$ cat src/rtl/frame_rx_monitor.sv
// Serial frame receiver: hunts for the SFD, shifts in a 12-bit body, filters on
// destination/source address and queues accepted frames in a 4-deep FIFO.
module frame_rx_monitor #(
  parameter logic [3:0] MAC_ADDRESS = 4'hA,
  parameter bit         PROMISC     = 1'b0
) (
  input  logic        clk,
  input  logic        rst,
  input  logic        rx_bit,
  output logic [15:0] rx_frame,
  output logic        rx_valid,
  input  logic        rx_ready,
  output logic        frame_pulse,
  output logic [7:0]  accept_count,
  output logic [7:0]  drop_count,
  output logic        overflow,
  output logic        rx_busy
);

  localparam int unsigned FRAME_W = 16;
  localparam int unsigned BODY_W  = 12;
  localparam int unsigned DEPTH   = 4;
  localparam int unsigned OCC_W   = 3;
  localparam int unsigned CNT_W   = 8;
  localparam logic [3:0]  SFD     = 4'b0101;
  localparam logic [3:0]  BCAST   = 4'hF;

  typedef enum logic [1:0] {
    HUNT  = 2'd0,
    SHIFT = 2'd1,
    CHECK = 2'd2
  } state_t;

  state_t               r_state;
  state_t               w_state_next;
  logic [3:0]           r_hist;
  logic [3:0]           r_bit_cnt;
  logic [BODY_W-1:0]    r_body;
  logic [FRAME_W-1:0]   r_mem [DEPTH];
  logic [FRAME_W-1:0]   w_mem_next [DEPTH];
  logic [OCC_W-1:0]     r_count;
  logic [OCC_W-1:0]     w_count_next;
  logic [OCC_W-1:0]     w_wr_idx;
  logic                 r_valid;
  logic                 r_busy;
  logic [CNT_W-1:0]     r_accept;
  logic [CNT_W-1:0]     r_drop;
  logic                 r_overflow;

  logic [3:0]           w_hist_shift;
  logic [3:0]           w_dst;
  logic [3:0]           w_src;
  logic                 w_match;
  logic                 w_check;
  logic                 w_full;
  logic                 w_pop;
  logic                 w_push;
  logic                 w_lost;
  logic                 w_reject;

  assign w_hist_shift = {r_hist[2:0], rx_bit};
  assign w_dst        = r_body[11:8];
  assign w_src        = r_body[7:4];
  assign w_match      = (PROMISC || (w_dst == MAC_ADDRESS) || (w_dst == BCAST))
                        && (w_src != MAC_ADDRESS);
  assign w_check      = (r_state == CHECK);
  assign w_full       = (r_count == OCC_W'(DEPTH));
  assign w_pop        = (r_count != '0) && rx_ready;
  assign w_push       = w_check && w_match && (!w_full || w_pop);
  assign w_lost       = w_check && w_match && w_full && !w_pop;
  assign w_reject     = w_check && !w_match;
  assign w_count_next = r_count - OCC_W'(w_pop) + OCC_W'(w_push);
  assign w_wr_idx     = r_count - OCC_W'(w_pop);

  // State register
  always_ff @(posedge clk or posedge rst) begin
    if (rst) r_state <= HUNT;
    else     r_state <= w_state_next;
  end

  // Next-state logic; a started frame always runs to CHECK
  always_comb begin
    w_state_next = r_state;
    case (r_state)
      HUNT:    if (w_hist_shift == SFD) w_state_next = SHIFT;
      SHIFT:   if (r_bit_cnt == 4'(BODY_W - 1)) w_state_next = CHECK;
      CHECK:   w_state_next = HUNT;
      default: w_state_next = HUNT;
    endcase
  end

  // SFD history, bit counter and body shift register
  always_ff @(posedge clk or posedge rst) begin
    if (rst) begin
      r_hist    <= '0;
      r_bit_cnt <= '0;
      r_body    <= '0;
    end else begin
      case (r_state)
        HUNT: begin
          r_hist    <= w_hist_shift;
          r_bit_cnt <= '0;
        end
        SHIFT: begin
          r_body    <= {r_body[BODY_W-2:0], rx_bit};
          r_bit_cnt <= r_bit_cnt + 4'd1;
        end
        default: begin
          r_hist    <= '0;
          r_bit_cnt <= '0;
        end
      endcase
    end
  end

  // Shift-down FIFO: entry 0 is the registered head
  always_comb begin
    for (int i = 0; i < int'(DEPTH); i++) w_mem_next[i] = r_mem[i];
    if (w_pop) begin
      for (int i = 0; i < int'(DEPTH) - 1; i++) w_mem_next[i] = r_mem[i+1];
    end
    if (w_push) begin
      for (int i = 0; i < int'(DEPTH); i++) begin
        if (w_wr_idx == OCC_W'(i)) w_mem_next[i] = {SFD, r_body};
      end
    end
  end

  always_ff @(posedge clk or posedge rst) begin
    if (rst) begin
      for (int i = 0; i < int'(DEPTH); i++) r_mem[i] <= '0;
      r_count <= '0;
      r_valid <= 1'b0;
    end else begin
      for (int i = 0; i < int'(DEPTH); i++) r_mem[i] <= w_mem_next[i];
      r_count <= w_count_next;
      r_valid <= (w_count_next != '0);
    end
  end

  // Saturating statistics and sticky overflow
  always_ff @(posedge clk or posedge rst) begin
    if (rst) begin
      r_accept   <= '0;
      r_drop     <= '0;
      r_overflow <= 1'b0;
      r_busy     <= 1'b0;
    end else begin
      if (w_push && (r_accept != '1))  r_accept <= r_accept + CNT_W'(1);
      if (w_reject && (r_drop != '1))  r_drop   <= r_drop + CNT_W'(1);
      if (w_lost)                      r_overflow <= 1'b1;
      r_busy <= (w_state_next != HUNT);
    end
  end

  assign rx_frame     = r_mem[0];
  assign rx_valid     = r_valid;
  assign frame_pulse  = w_push;
  assign accept_count = r_accept;
  assign drop_count   = r_drop;
  assign overflow     = r_overflow;
  assign rx_busy      = r_busy;

endmodule

$ cat config.mk
export PLATFORM = ihp-sg13g2
export DESIGN_NAME = frame_rx_monitor
export DESIGN_NICKNAME = d
export VERILOG_FILES = /design/src/rtl/frame_rx_monitor.sv
export SDC_FILE = /design/constraint.sdc
export NUM_CORES = 1
export LEC_CHECK = 0
export ABC_AREA = 1
export BUFFER_PORTS_ARGS = -buffer_cell sg13g2_buf_4
export CAP_MARGIN = 0
export CORE_UTILIZATION = 53
export DETAILED_ROUTE_END_ITERATION = 6
export GPL_TIMING_DRIVEN = 0
export PLACE_DENSITY = 0.86
export SLEW_MARGIN = 20
export SYNTH_ARGS = -nofsm -noshare
export SYNTH_HDL_FRONTEND = slang
export SYNTH_SLANG_ARGS = --single-unit
$ cat constraint.sdc
create_clock -name clk -period 2.2 [get_ports clk]
set_input_delay 0.22 -clock clk [delete_from_list [all_inputs] [get_ports clk]]
set_output_delay 0.22 -clock clk [all_outputs]
set_load 0.02 [all_outputs]
==> results of run 1 <==
## final cells by class
cell class                 instances  area (µm²)
buffer                            42         432
clock buffer                      17         392
clock inverter                     8        43.5
fill                             820        6380
inverter                          43         241
multi-input combinational        390        3310
sequential                       104        5090
timing repair buffer              83         885
## power by group through the flow
stage | combinational, W | sequential (W) | clock (W)
2_1_floorplan | 0.000664 | 0.00319 | 0
3_3_place_gp | 0.000901 | 0.00321 | 0
3_5_place_dp | 0.00102 | 0.00322 | 0
4_1_cts | 0.00103 | 0.00319 | 0.00102
5_1_grt | 0.00115 | 0.00322 | 0.00109
6_report | 0.00103 | 0.00320 | 0.00100
## final timing paths
path	startpoint	endpoint	cells after the start
setup / recovery	r_body[7]	rx_frame[10]	15
hold / removal	rx_bit	r_hist[0]	3
setup reg to reg	r_body[7]	rx_frame[10]	15
hold reg to reg	r_bit_cnt[0]	r_bit_cnt[0]	1
max in group asynchronous	rst	r_mem[46]	6
min in group asynchronous	rst	drop_count[1]	4
## worst min-delay path: stages
cell and delay, ns:
buf_4 0.06, nand3_1 0.05, o21ai_1 0.05
## layer usage
layer,track usage,up-vias
Metal4,0.00164,0
Metal3,0.113,130
Metal2,0.217,1816
Metal5,0,-
Metal1,-,2126
## per-stage QoR
step	utilization	cell area, µm²
3_5_place_dp	0.594	9960
5_1_grt	0.620	10400
3_3_place_gp	0.575	9650
2_1_floorplan	-	9080
4_1_cts	0.620	10400
6_report	0.620	10400
## layout by cell type, fill, tap and decap left out, types with 7 or more instances in the layout
cell type  Yosys  routed
nor2b_1        7       7
a21oi_1       16      16
buf_8          5      21
nor2_1        16      16
buf_1         27      71
o21ai_1       28      28
nand3_1       71      71
xnor2_1       12      12
dfrbpq_1     104     104
inv_1         42      49
nand2_1      195     195
buf_4          5      45
nand2_2       22      22
## sequential cells by signal (all words and copies together) (netlist names)
| register | flops |
|---|---|
| rx_frame | 16 |
| r_mem | 45 |
| r_hist | 3 |
| rx_busy | 1 |
| accept_count | 8 |
| overflow | 1 |
| r_body | 12 |
| r_count | 3 |
| drop_count | 8 |
| r_state | 2 |
| r_bit_cnt | 4 |
| rx_valid | 1 |
## logic make-up after synthesis
logic type,share of synthesized area
AO/OA/AOI/OAI,0.0512
XOR/XNOR,0.0192
buffers and inverters,0.0740
flip-flops,0.561
AND/OR/NAND/NOR,0.294
==> run metrics, run 1 <==
outcome=finished, violations left; violated checks=max-fanout violations; dpl ws=0.491 ns; R2R Setup Slk=0.47 ns; Max-Cap Viols=0; Antenna Diode Count=0; die height=166 µm; TAP cells=0; post-cts sizing count=0; Final ANT Viol Nets=0; Metal2 WL=8780 µm; CTS root buf=buf_4; post-synthesis cell area=0.00908 mm²; Yosys top cell area share=0.561; WP data arrival=1.95 ns; ys flop type=dfrbpq_1; P&R area growth vs syn=14.6%; CTS Hold Buffers Added=0; Total Routing Usage GR=0.0797; DR top layer=Metal4; slowest stage delay, CP=0.20 ns; WL per Instance=22.9 µm; register area share after synthesis=0.561; min cycle time layout=1.73 ns; CTS Sinks=104; initial antenna violation count=0; total power=0.00523 W; worst vdd ir=7200 µV; syn nets=583; Avg Inst Size Synth=15.7 µm²; Inst Count DP=662; Clock Latency Late Sink=0.34 ns; post-DR vias/cell=5.93; DR DRC count=0; row count=34; IO Port Bufs=39; period utilization=0.784; CTS buffer count=17; Routability Congestion=0.474; switching fraction of total power=0.234; unrepaired setup endpoints after global routing=no; critical-path cell list=nand2_1 > inv_1 > nand2_1 > inv_1 > nor3_2 > nand2_2 > nor2_2 > buf_8 > buf_1 > nand2_2 > buf_8 > buf_1 > nand2_2 > nand2_2 > nand2_1; vias in the first global route=4002; Area contributors post-synth=dfrbpq_1 (56%), nand2_1 (16%), nand3_1 (7.1%); WL Metal4=752 µm; Die Wd=166 µm; most frequent CP cell=nand2_2; Max Slew Vio Count=0; TritonCTS clock tree=done; clk_skew=0.00307 ns; synth warn=1; Power Dens Cells=503 mW/mm²; vias=4072; Slowest-stage cell, CP=dfrbpq_1; maximum clock frequency=0.580 GHz; global route total overflow=0; fin nets=685; clock network power share=0.192; Worst Hold Class=input port to flip-flop; Final TNS setup=0 ns; dominant cell type by area after synthesis=dfrbpq_1; Logic pwr share=0.197; CP Buf/Inv Count=6; final hold slack=0.0839 ns; Core Box Area=0.0168 mm²; leakage power figure=470 nW; share of cells above drive strength 1=0.153; Initial Util=0.541; Post CTS Setup Buffer Count=0; Top delay family on crit path=simple AND/OR/NAND/NOR gates; Yosys reg bits=104; first-pass GRT wire length=25500 µm; CP Launch Type=flip-flop; Hold Vio Cnt, Final=0; final setup violating endpoints=0; Slew @ Worst Pin=0.281 ns; Ports=40; count leader, synth=nand2_1; max-fanout violation count=1; CP endpoint kind=flip-flop; Post-Layout Cell Count=687; largest fanout on the critical path=8; DP HPWL=12500 µm; Max Buffers Root-to-Sink=2; final worst setup slack=0.475 ns; Int Pwr=0.00400 W; Seq pwr share=0.611; pin count of the biggest net entering global routing=17; die footprint=0.0275 mm²; TritonRoute pass-1 iters=4; Metal3 Wirelength=6190 µm; Syn Inst Count=579; commonest cells in the netlist=nand2_1 (195), dfrbpq_1 (104), nand3_1 (71); CTS clk-pin slew, worst paths=0.04 ns; Crit Path Category=flip-flop to flip-flop; Req. time, crit path=2.42 ns; slew margin rel.=0.888; H-tree Lvls=4; synth unique cells=24; WL final=15700 µm; Iteration-0 DRC Markers=232; Sw Pwr=0.00123 W
Note: power is estimated with default switching activity, not from simulation.
==> run 2: changes to the inputs <==
Settings changed: CORE_UTILIZATION 53 to 59, PLACE_DENSITY 0.86 to 0.9.
Clock period 2.2 ns to 1.6 ns, I/O delays scaled along.
==> run 2 against run 1 <==
Net effect:
- the flow still finishes with violations (max-fanout violations)
- count of clock-buffer cells in the layout is the same
- combinational power rose by 43%
- sequential share of layout area decreased by 0.37 points
- critical path depth down 3
- first-iteration DRC count grew 24%
- power is 39% higher
- sequential power rose by 38%
==> run metrics, run 2 (synthesized netlist as in run 1, its figures left out) <==
most common cell after layout, fill and taps aside=nand2_1; IO Port Bufs=39 (unchanged); max reg flops=45 (unchanged); final hold slack=0.157 ns (+0.0728 ns); Req. time, crit path=1.80 ns (-0.62 ns); largest fanout on the critical path=8 (unchanged); outcome=finished, violations left; switching fraction of total power=0.236 (+0.00144); TritonRoute pass-1 iters=4 (unchanged); Final Core Density=0.703 (+0.0833); Core Box Area=0.0149 mm² (-11%); CTS root buf=buf_4; max-fanout violation count=1 (unchanged); CP Launch Type=flip-flop; CP Buf/Inv Count=4 (-2); H-tree Lvls=4 (unchanged); clk_skew=0.00649 ns (+0.00343 ns); CTS Sinks=104 (unchanged); Logic pwr share=0.203 (+0.006); final setup violating endpoints=0 (unchanged); Seq pwr share=0.607 (-0.004); global route total overflow=0 (unchanged); most frequent cells in the layout=nand2_1 (195), dfrbpq_1 (101), nand3_1 (71), buf_1 (66), inv_1 (49); CTS clk-pin slew, worst paths=0.04 ns (about the same); TritonCTS clock tree=done; WL final=16000 µm (+1.9%); clock network power share=0.191 (about the same); initial antenna violation count=0 (unchanged); DR DRC count=0 (unchanged); die footprint=0.0253 mm² (-8.1%); Slowest-stage cell, CP=dfrbpq_2; vias=4144 (+1.8%); WL Metal4=861 µm (+14%); Antenna Diode Count=0 (unchanged); Metal3 Wirelength=6250 µm (+0.95%); slew margin rel.=0.879 (-0.00907); vias in the first global route=4038 (+0.90%); P&R area growth vs syn=15.6%; maximum clock frequency=0.639 GHz (+10%); Max Buffers Root-to-Sink=2 (unchanged); Crit Reg-Reg Startpoint=r_count[1]; first-pass GRT wire length=25600 µm (+0.42%); pin count of the biggest net entering global routing=17 (unchanged); fill cell count=674 (-18%); violated checks=max-fanout violations; Die Wd=159 µm (-4.1%); Critical R2R Capture=r_mem[3]; Clock Latency Late Sink=0.34 ns (about the same); Slew @ Worst Pin=0.304 ns (+0.0227 ns); Final ANT Viol Nets=0 (unchanged); TAP cells=0 (unchanged); leakage power figure=350 nW (-26%); post-route cell area=0.0105 mm² (+0.87%); FF-to-FF path depth=12 (-3); DP HPWL=12200 µm (-2.2%); Routability Congestion=0.474 (about the same); Max Slew Vio Count=0 (unchanged); Iteration-0 DRC Markers=288 (+24%); period utilization=0.978 (+0.194); share of cells above drive strength 1=0.171 (+0.0186); area post-placement=0.00995 mm² (-0.15%); Reg with most FFs=r_mem; Power Dens Cells=691 mW/mm² (+38%); Worst Hold Class=input port to async pin; Ports=40 (unchanged); dpl ws=-0.163 ns (-0.654 ns); Hold Vio Cnt, Final=0 (unchanged); CP endpoint kind=flip-flop; final worst setup slack=0.0344 ns (-0.440 ns); R2R Setup Slk=0.03 ns (-0.44 ns); die height=159 µm (-4.1%); Max-Cap Viols=0 (unchanged); WP data arrival=1.76 ns (-0.19 ns); slowest stage delay, CP=0.21 ns (about the same); CTS buffer count=17 (unchanged); Int Pwr=0.00554 W (+38%); row count=32 (-5.9%); Crit Path Category=flip-flop to flip-flop; fin nets=692 (+1.0%); min cycle time layout=1.57 ns (-0.160 ns); Top delay family on crit path=simple AND/OR/NAND/NOR gates; critical-path cell list=nor2_2 > nand2_2 > nand3_1 > nand2b_1 > nand2_2 > nor2_2 > buf_8 > buf_4 > nand2_2 > buf_8 > buf_2 > o21ai_1; most frequent CP cell=nand2_2; Total Routing Usage GR=0.0870 (+0.00727); Metal2 WL=8870 µm (+1.0%); WL per Instance=23.1 µm (+0.89%); worst vdd ir=12600 µV (+75%); Sw Pwr=0.00171 W (+40%); post-DR vias/cell=5.97 (+0.74%); Initial Util=0.608 (+0.0674)
-- run 2: cell count changes in the layout (fill, tap and decap cells not counted), sizes merged --
| cell | change |
|---|---|
| buf | +6 |
| dlygate4sd3 | +1 |
-- run 2: area by class of cell --
class	count	area [µm²]	area share
Clock buffer	17	392	0.0374
Buffer	42	432	0.0412
Multi-Input combinational cell	390	3310	0.316
Clock inverter	8	43.5	0.00415
Sequential cell	104	5100	0.486
Timing Repair Buffer	90	971	0.0925
Inverter	43	241	0.0230
-- run 2: how the worst max path moves through the flow --
stage / start / to / slack, ns / depth (start not counted)
floorplan: rst / accept_count[0] / 0.32 / 1
global placement: rst / accept_count[6] / -0.03 / 2
detailed placement: r_count[1] / r_mem[3] / -0.16 / 12
CTS: r_state[0] / r_mem[21] / 0.02 / 12
global route: r_count[1] / r_mem[3] / -0.03 / 12
finish: r_count[1] / r_mem[3] / 0.03 / 12
-- run 2: power by group through the flow --
stage | combinational, W | clock, W | sequential (W)
6_report | 0.00147 | 0.00138 | 0.00440
5_1_grt | 0.00163 | 0.00151 | 0.00444
4_1_cts | 0.00143 | 0.00140 | 0.00439
3_5_place_dp | 0.00140 | 0 | 0.00443
3_3_place_gp | 0.00124 | 0 | 0.00441
2_1_floorplan | 0.000912 | 0 | 0.00439
-- run 2: repair_timing --
| action | 4_1_cts | 5_1_grt |
|---|---|---|
| endpoints found under the hold margin | 1 | 0 |
| cloned | 0 | 0 |
| setup buffers | 4 | 4 |
| hold buffers | 1 | 0 |
| setup endpoints to repair | 34 | 44 |
| pin swaps | 2 | 4 |
| resized for setup | 4 | 11 |
-- run 2: tightest hold or removal path, cell delays in order --
cell	delay [ns]
buf_4	0.06
inv_2	0.04
buf_1	0.12
-- run 2: per-layer routing --
| metal | share of wire | track usage | vias to the layer above |
|---|---|---|---|
| Metal2 | 0.55 | 0.239 | 1871 |
| Metal4 | 0.054 | 0.000711 | 5 |
| Metal5 | 0.0026 | 0 | - |
| Metal1 | - | - | 2123 |
| Metal3 | 0.39 | 0.123 | 145 |
-- run 2: metrics by stage --
stage | TNS [ns] | cells | power [W]
finish | 0 | 694 | 0.00725
global route | -0.0607 | 694 | 0.00757
CTS | 0 | 690 | 0.00722
detailed placement | -2.61 | 660 | 0.00583
global placement | -1.07 | 618 | 0.00565
floorplan | 0 | 579 | 0.00530
==> run 3: changes to the inputs <==
Clock period 1.6 ns to 1.9 ns, I/O delays scaled along.
==> run 3 against run 2 <==
Net effect:
- the flow still finishes with violations (max-fanout violations)
- flip-flop and latch count stayed put
- sequential power fell by 16%
- critical path depth grew 1
- non-clock buffer count down 9
- power fell by 16%
- design area fell by 0.99%
- die area unchanged
- clock power fell by 15%
- via count fell by 1.3%
- clock skew grew 0.0010 ns
- routed wire length shrank 2.0%
- sequential share of layout area rose by 0.43 points
- critical endpoint is now rx_frame[1]
- largest cell class unchanged
==> run metrics, run 3 (synthesized netlist as in run 1, its figures left out) <==
Seq pwr share=0.610 (+0.003); first-pass GRT wire length=25400 µm (-0.96%); TAP cells=0 (unchanged); CTS clk-pin slew, worst paths=0.04 ns (about the same); Routability Congestion=0.474 (unchanged); outcome=finished, violations left; CP endpoint kind=flip-flop; R2R Setup Slk=0.15 ns (+0.12 ns); Crit Reg-Reg Startpoint=r_body[8]; row count=32 (unchanged); die footprint=0.0253 mm² (unchanged); Initial Util=0.608 (unchanged); total area of sequential cells=0.00509 mm² (-0.11%); DP HPWL=12200 µm (unchanged); violated checks=max-fanout violations; CP Buf/Inv Count=4 (unchanged); Die Wd=159 µm (unchanged); Reg with most FFs=r_mem; global route total overflow=0 (unchanged); maximum clock frequency=0.573 GHz (-10%); post-DR vias/cell=5.97 (about the same); period utilization=0.919 (-0.0599); WP data arrival=1.96 ns (+0.20 ns); fin nets=683 (-1.3%); multi-input logic area=0.00331 mm² (unchanged); Max Slew Vio Count=0 (unchanged); max-fanout violation count=1 (unchanged); Clock Latency Late Sink=0.34 ns (about the same); Hold Vio Cnt, Final=0 (unchanged); slowest stage delay, CP=0.22 ns (about the same); area post-placement=0.00995 mm² (unchanged); Slew @ Worst Pin=0.304 ns (-0.000508 ns); FF-to-FF path depth=13 (+1); Crit. path cell count=13 (+1); post-cts sizing count=0 (-4); H-tree Lvls=4 (unchanged); HP Start=rx_bit; P&R area growth vs syn=14.4%; Iteration-0 DRC Markers=371 (+29%); switching fraction of total power=0.235 (-0.00103); pin count of the biggest net entering global routing=17 (unchanged); TritonCTS clock tree=done; Req. time, crit path=2.11 ns (+0.31 ns); Worst Setup EP=rx_frame[1]; unrepaired setup endpoints after global routing=no; Final ANT Viol Nets=0 (unchanged); Sw Pwr=0.00142 W (-17%); Ports=40 (unchanged); post-route cell area=0.0104 mm² (-0.99%); min cycle time layout=1.75 ns (+0.180 ns); vias=4091 (-1.3%); CTS Sinks=104 (unchanged); CTS root buf=buf_4; Final Core Density=0.696 (-0.00693); die height=159 µm (unchanged); Slowest-stage cell, CP=dfrbpq_1; largest fanout on the critical path=8 (unchanged); DR DRC count=0 (unchanged); Logic pwr share=0.197 (-0.006); max reg flops=45 (unchanged); most frequent CP cell=nand2_2; clk_skew=0.00750 ns (+0.00101 ns); final setup violating endpoints=0 (unchanged); critical-path cell list=xnor2_1 > nand2_2 > nor3_2 > nand2_2 > nor2_2 > buf_8 > buf_1 > nand2_2 > buf_8 > buf_1 > nand2_2 > nand2_2 > nand2_1; Worst Hold Class=input port to flip-flop; clock network power share=0.193 (+0.002); Int Pwr=0.00464 W (-16%); CP Launch Type=flip-flop; vias in the first global route=3996 (-1.0%); Crit Path Category=flip-flop to flip-flop; most frequent cells in the layout=nand2_1 (195), dfrbpq_1 (104), nand3_1 (71), buf_1 (68), inv_1 (49); Max-Cap Viols=0 (unchanged); WL per Instance=22.9 µm (-0.67%); share of cells above drive strength 1=0.155 (-0.0167); initial antenna violation count=0 (unchanged); CTS buffer count=17 (unchanged); leakage power figure=353 nW (+1.1%); Critical R2R Capture=rx_frame[1]; Core Box Area=0.0149 mm² (unchanged); CTS Hold Buffers Added=0 (-1); Power Dens Cells=583 mW/mm² (-16%); Total Routing Usage GR=0.0862 (-0.000772); TritonRoute pass-1 iters=5 (+1); most common cell after layout, fill and taps aside=nand2_1; WL final=15700 µm (-2.0%); IO Port Bufs=39 (unchanged); Post CTS Setup Buffer Count=0 (-4); Antenna Diode Count=0 (unchanged); worst vdd ir=9590 µV (-24%); fill cell count=687 (+1.9%); crit path from=r_body[8]; Top delay family on crit path=simple AND/OR/NAND/NOR gates; Final TNS setup=0 ns (unchanged); slew margin rel.=0.879 (about the same); Max Buffers Root-to-Sink=2 (unchanged)
-- run 3: cell types whose count changed in the layout (fill, tap and decap cells not counted) --
cell	previous run	this run
buf_4	46	45
buf_1	66	68
dlygate4sd3_1	1	0
dfrbpq_1	101	104
dfrbpq_2	3	0
buf_2	15	6
-- run 3: metal layers --
metal | track usage | wire (µm) | vias up | part of all wire
Metal5 | 0 | 0 | - | 0
Metal4 | 0.000178 | 699 | 0 | 0.045
Metal3 | 0.122 | 6250 | 127 | 0.40
Metal2 | 0.237 | 8760 | 1855 | 0.56
Metal1 | - | - | 2109 | -
-- run 3: final cells by class --
class	count	area share
buffer	42	0.0416
clock buffer	17	0.0377
clock inverter	8	0.00419
inverter	43	0.0232
multi-input combinational	390	0.319
sequential	104	0.490
timing repair buffer	81	0.0840
-- run 3: power by group through the flow --
| stage | Sequential [W] | Combinational [W] | Clock, W |
|---|---|---|---|
| after global placement | 0.00371 | 0.00104 | 0 |
| after floorplan | 0.00370 | 0.000768 | 0 |
| after detailed placement | 0.00373 | 0.00118 | 0 |
| final | 0.00370 | 0.00119 | 0.00117 |
| after CTS | 0.00370 | 0.00119 | 0.00118 |
| after global routing | 0.00373 | 0.00133 | 0.00127 |
-- run 3: how the worst min path moves through the flow --
stage                        end  slack, ns  cells past startpoint
floorplan           r_bit_cnt[0]       0.25                      1
global placement    r_bit_cnt[0]       0.26                      1
detailed placement  r_bit_cnt[0]       0.26                      1
CTS                    r_body[0]       0.02                      3
global route           r_body[0]       0.02                      3
finish                 r_body[0]       0.03                      3
-- run 3: worst register-to-register path, stage by stage, from the launching register on --
cell      delay (ns)
dfrbpq_1        0.22
xnor2_1         0.13
nand2_2         0.07
nor3_2          0.12
nand2_2         0.10
nor2_2          0.11
buf_8           0.10
buf_1           0.19
nand2_2         0.18
buf_8           0.12
buf_1           0.16
nand2_2         0.06
nand2_2         0.04
nand2_1         0.03
-- run 3: metrics by stage --
stage	setup slack, ns	power [W]	hold slack (ns)	std cells
2_1_floorplan	0.592	0.00447	0.246	579
3_3_place_gp	0.237	0.00475	0.256	618
3_5_place_dp	0.137	0.00491	0.259	660
4_1_cts	0.123	0.00607	0.0222	685
5_1_grt	0.0262	0.00633	0.0197	685
6_report	0.155	0.00606	0.0343	685
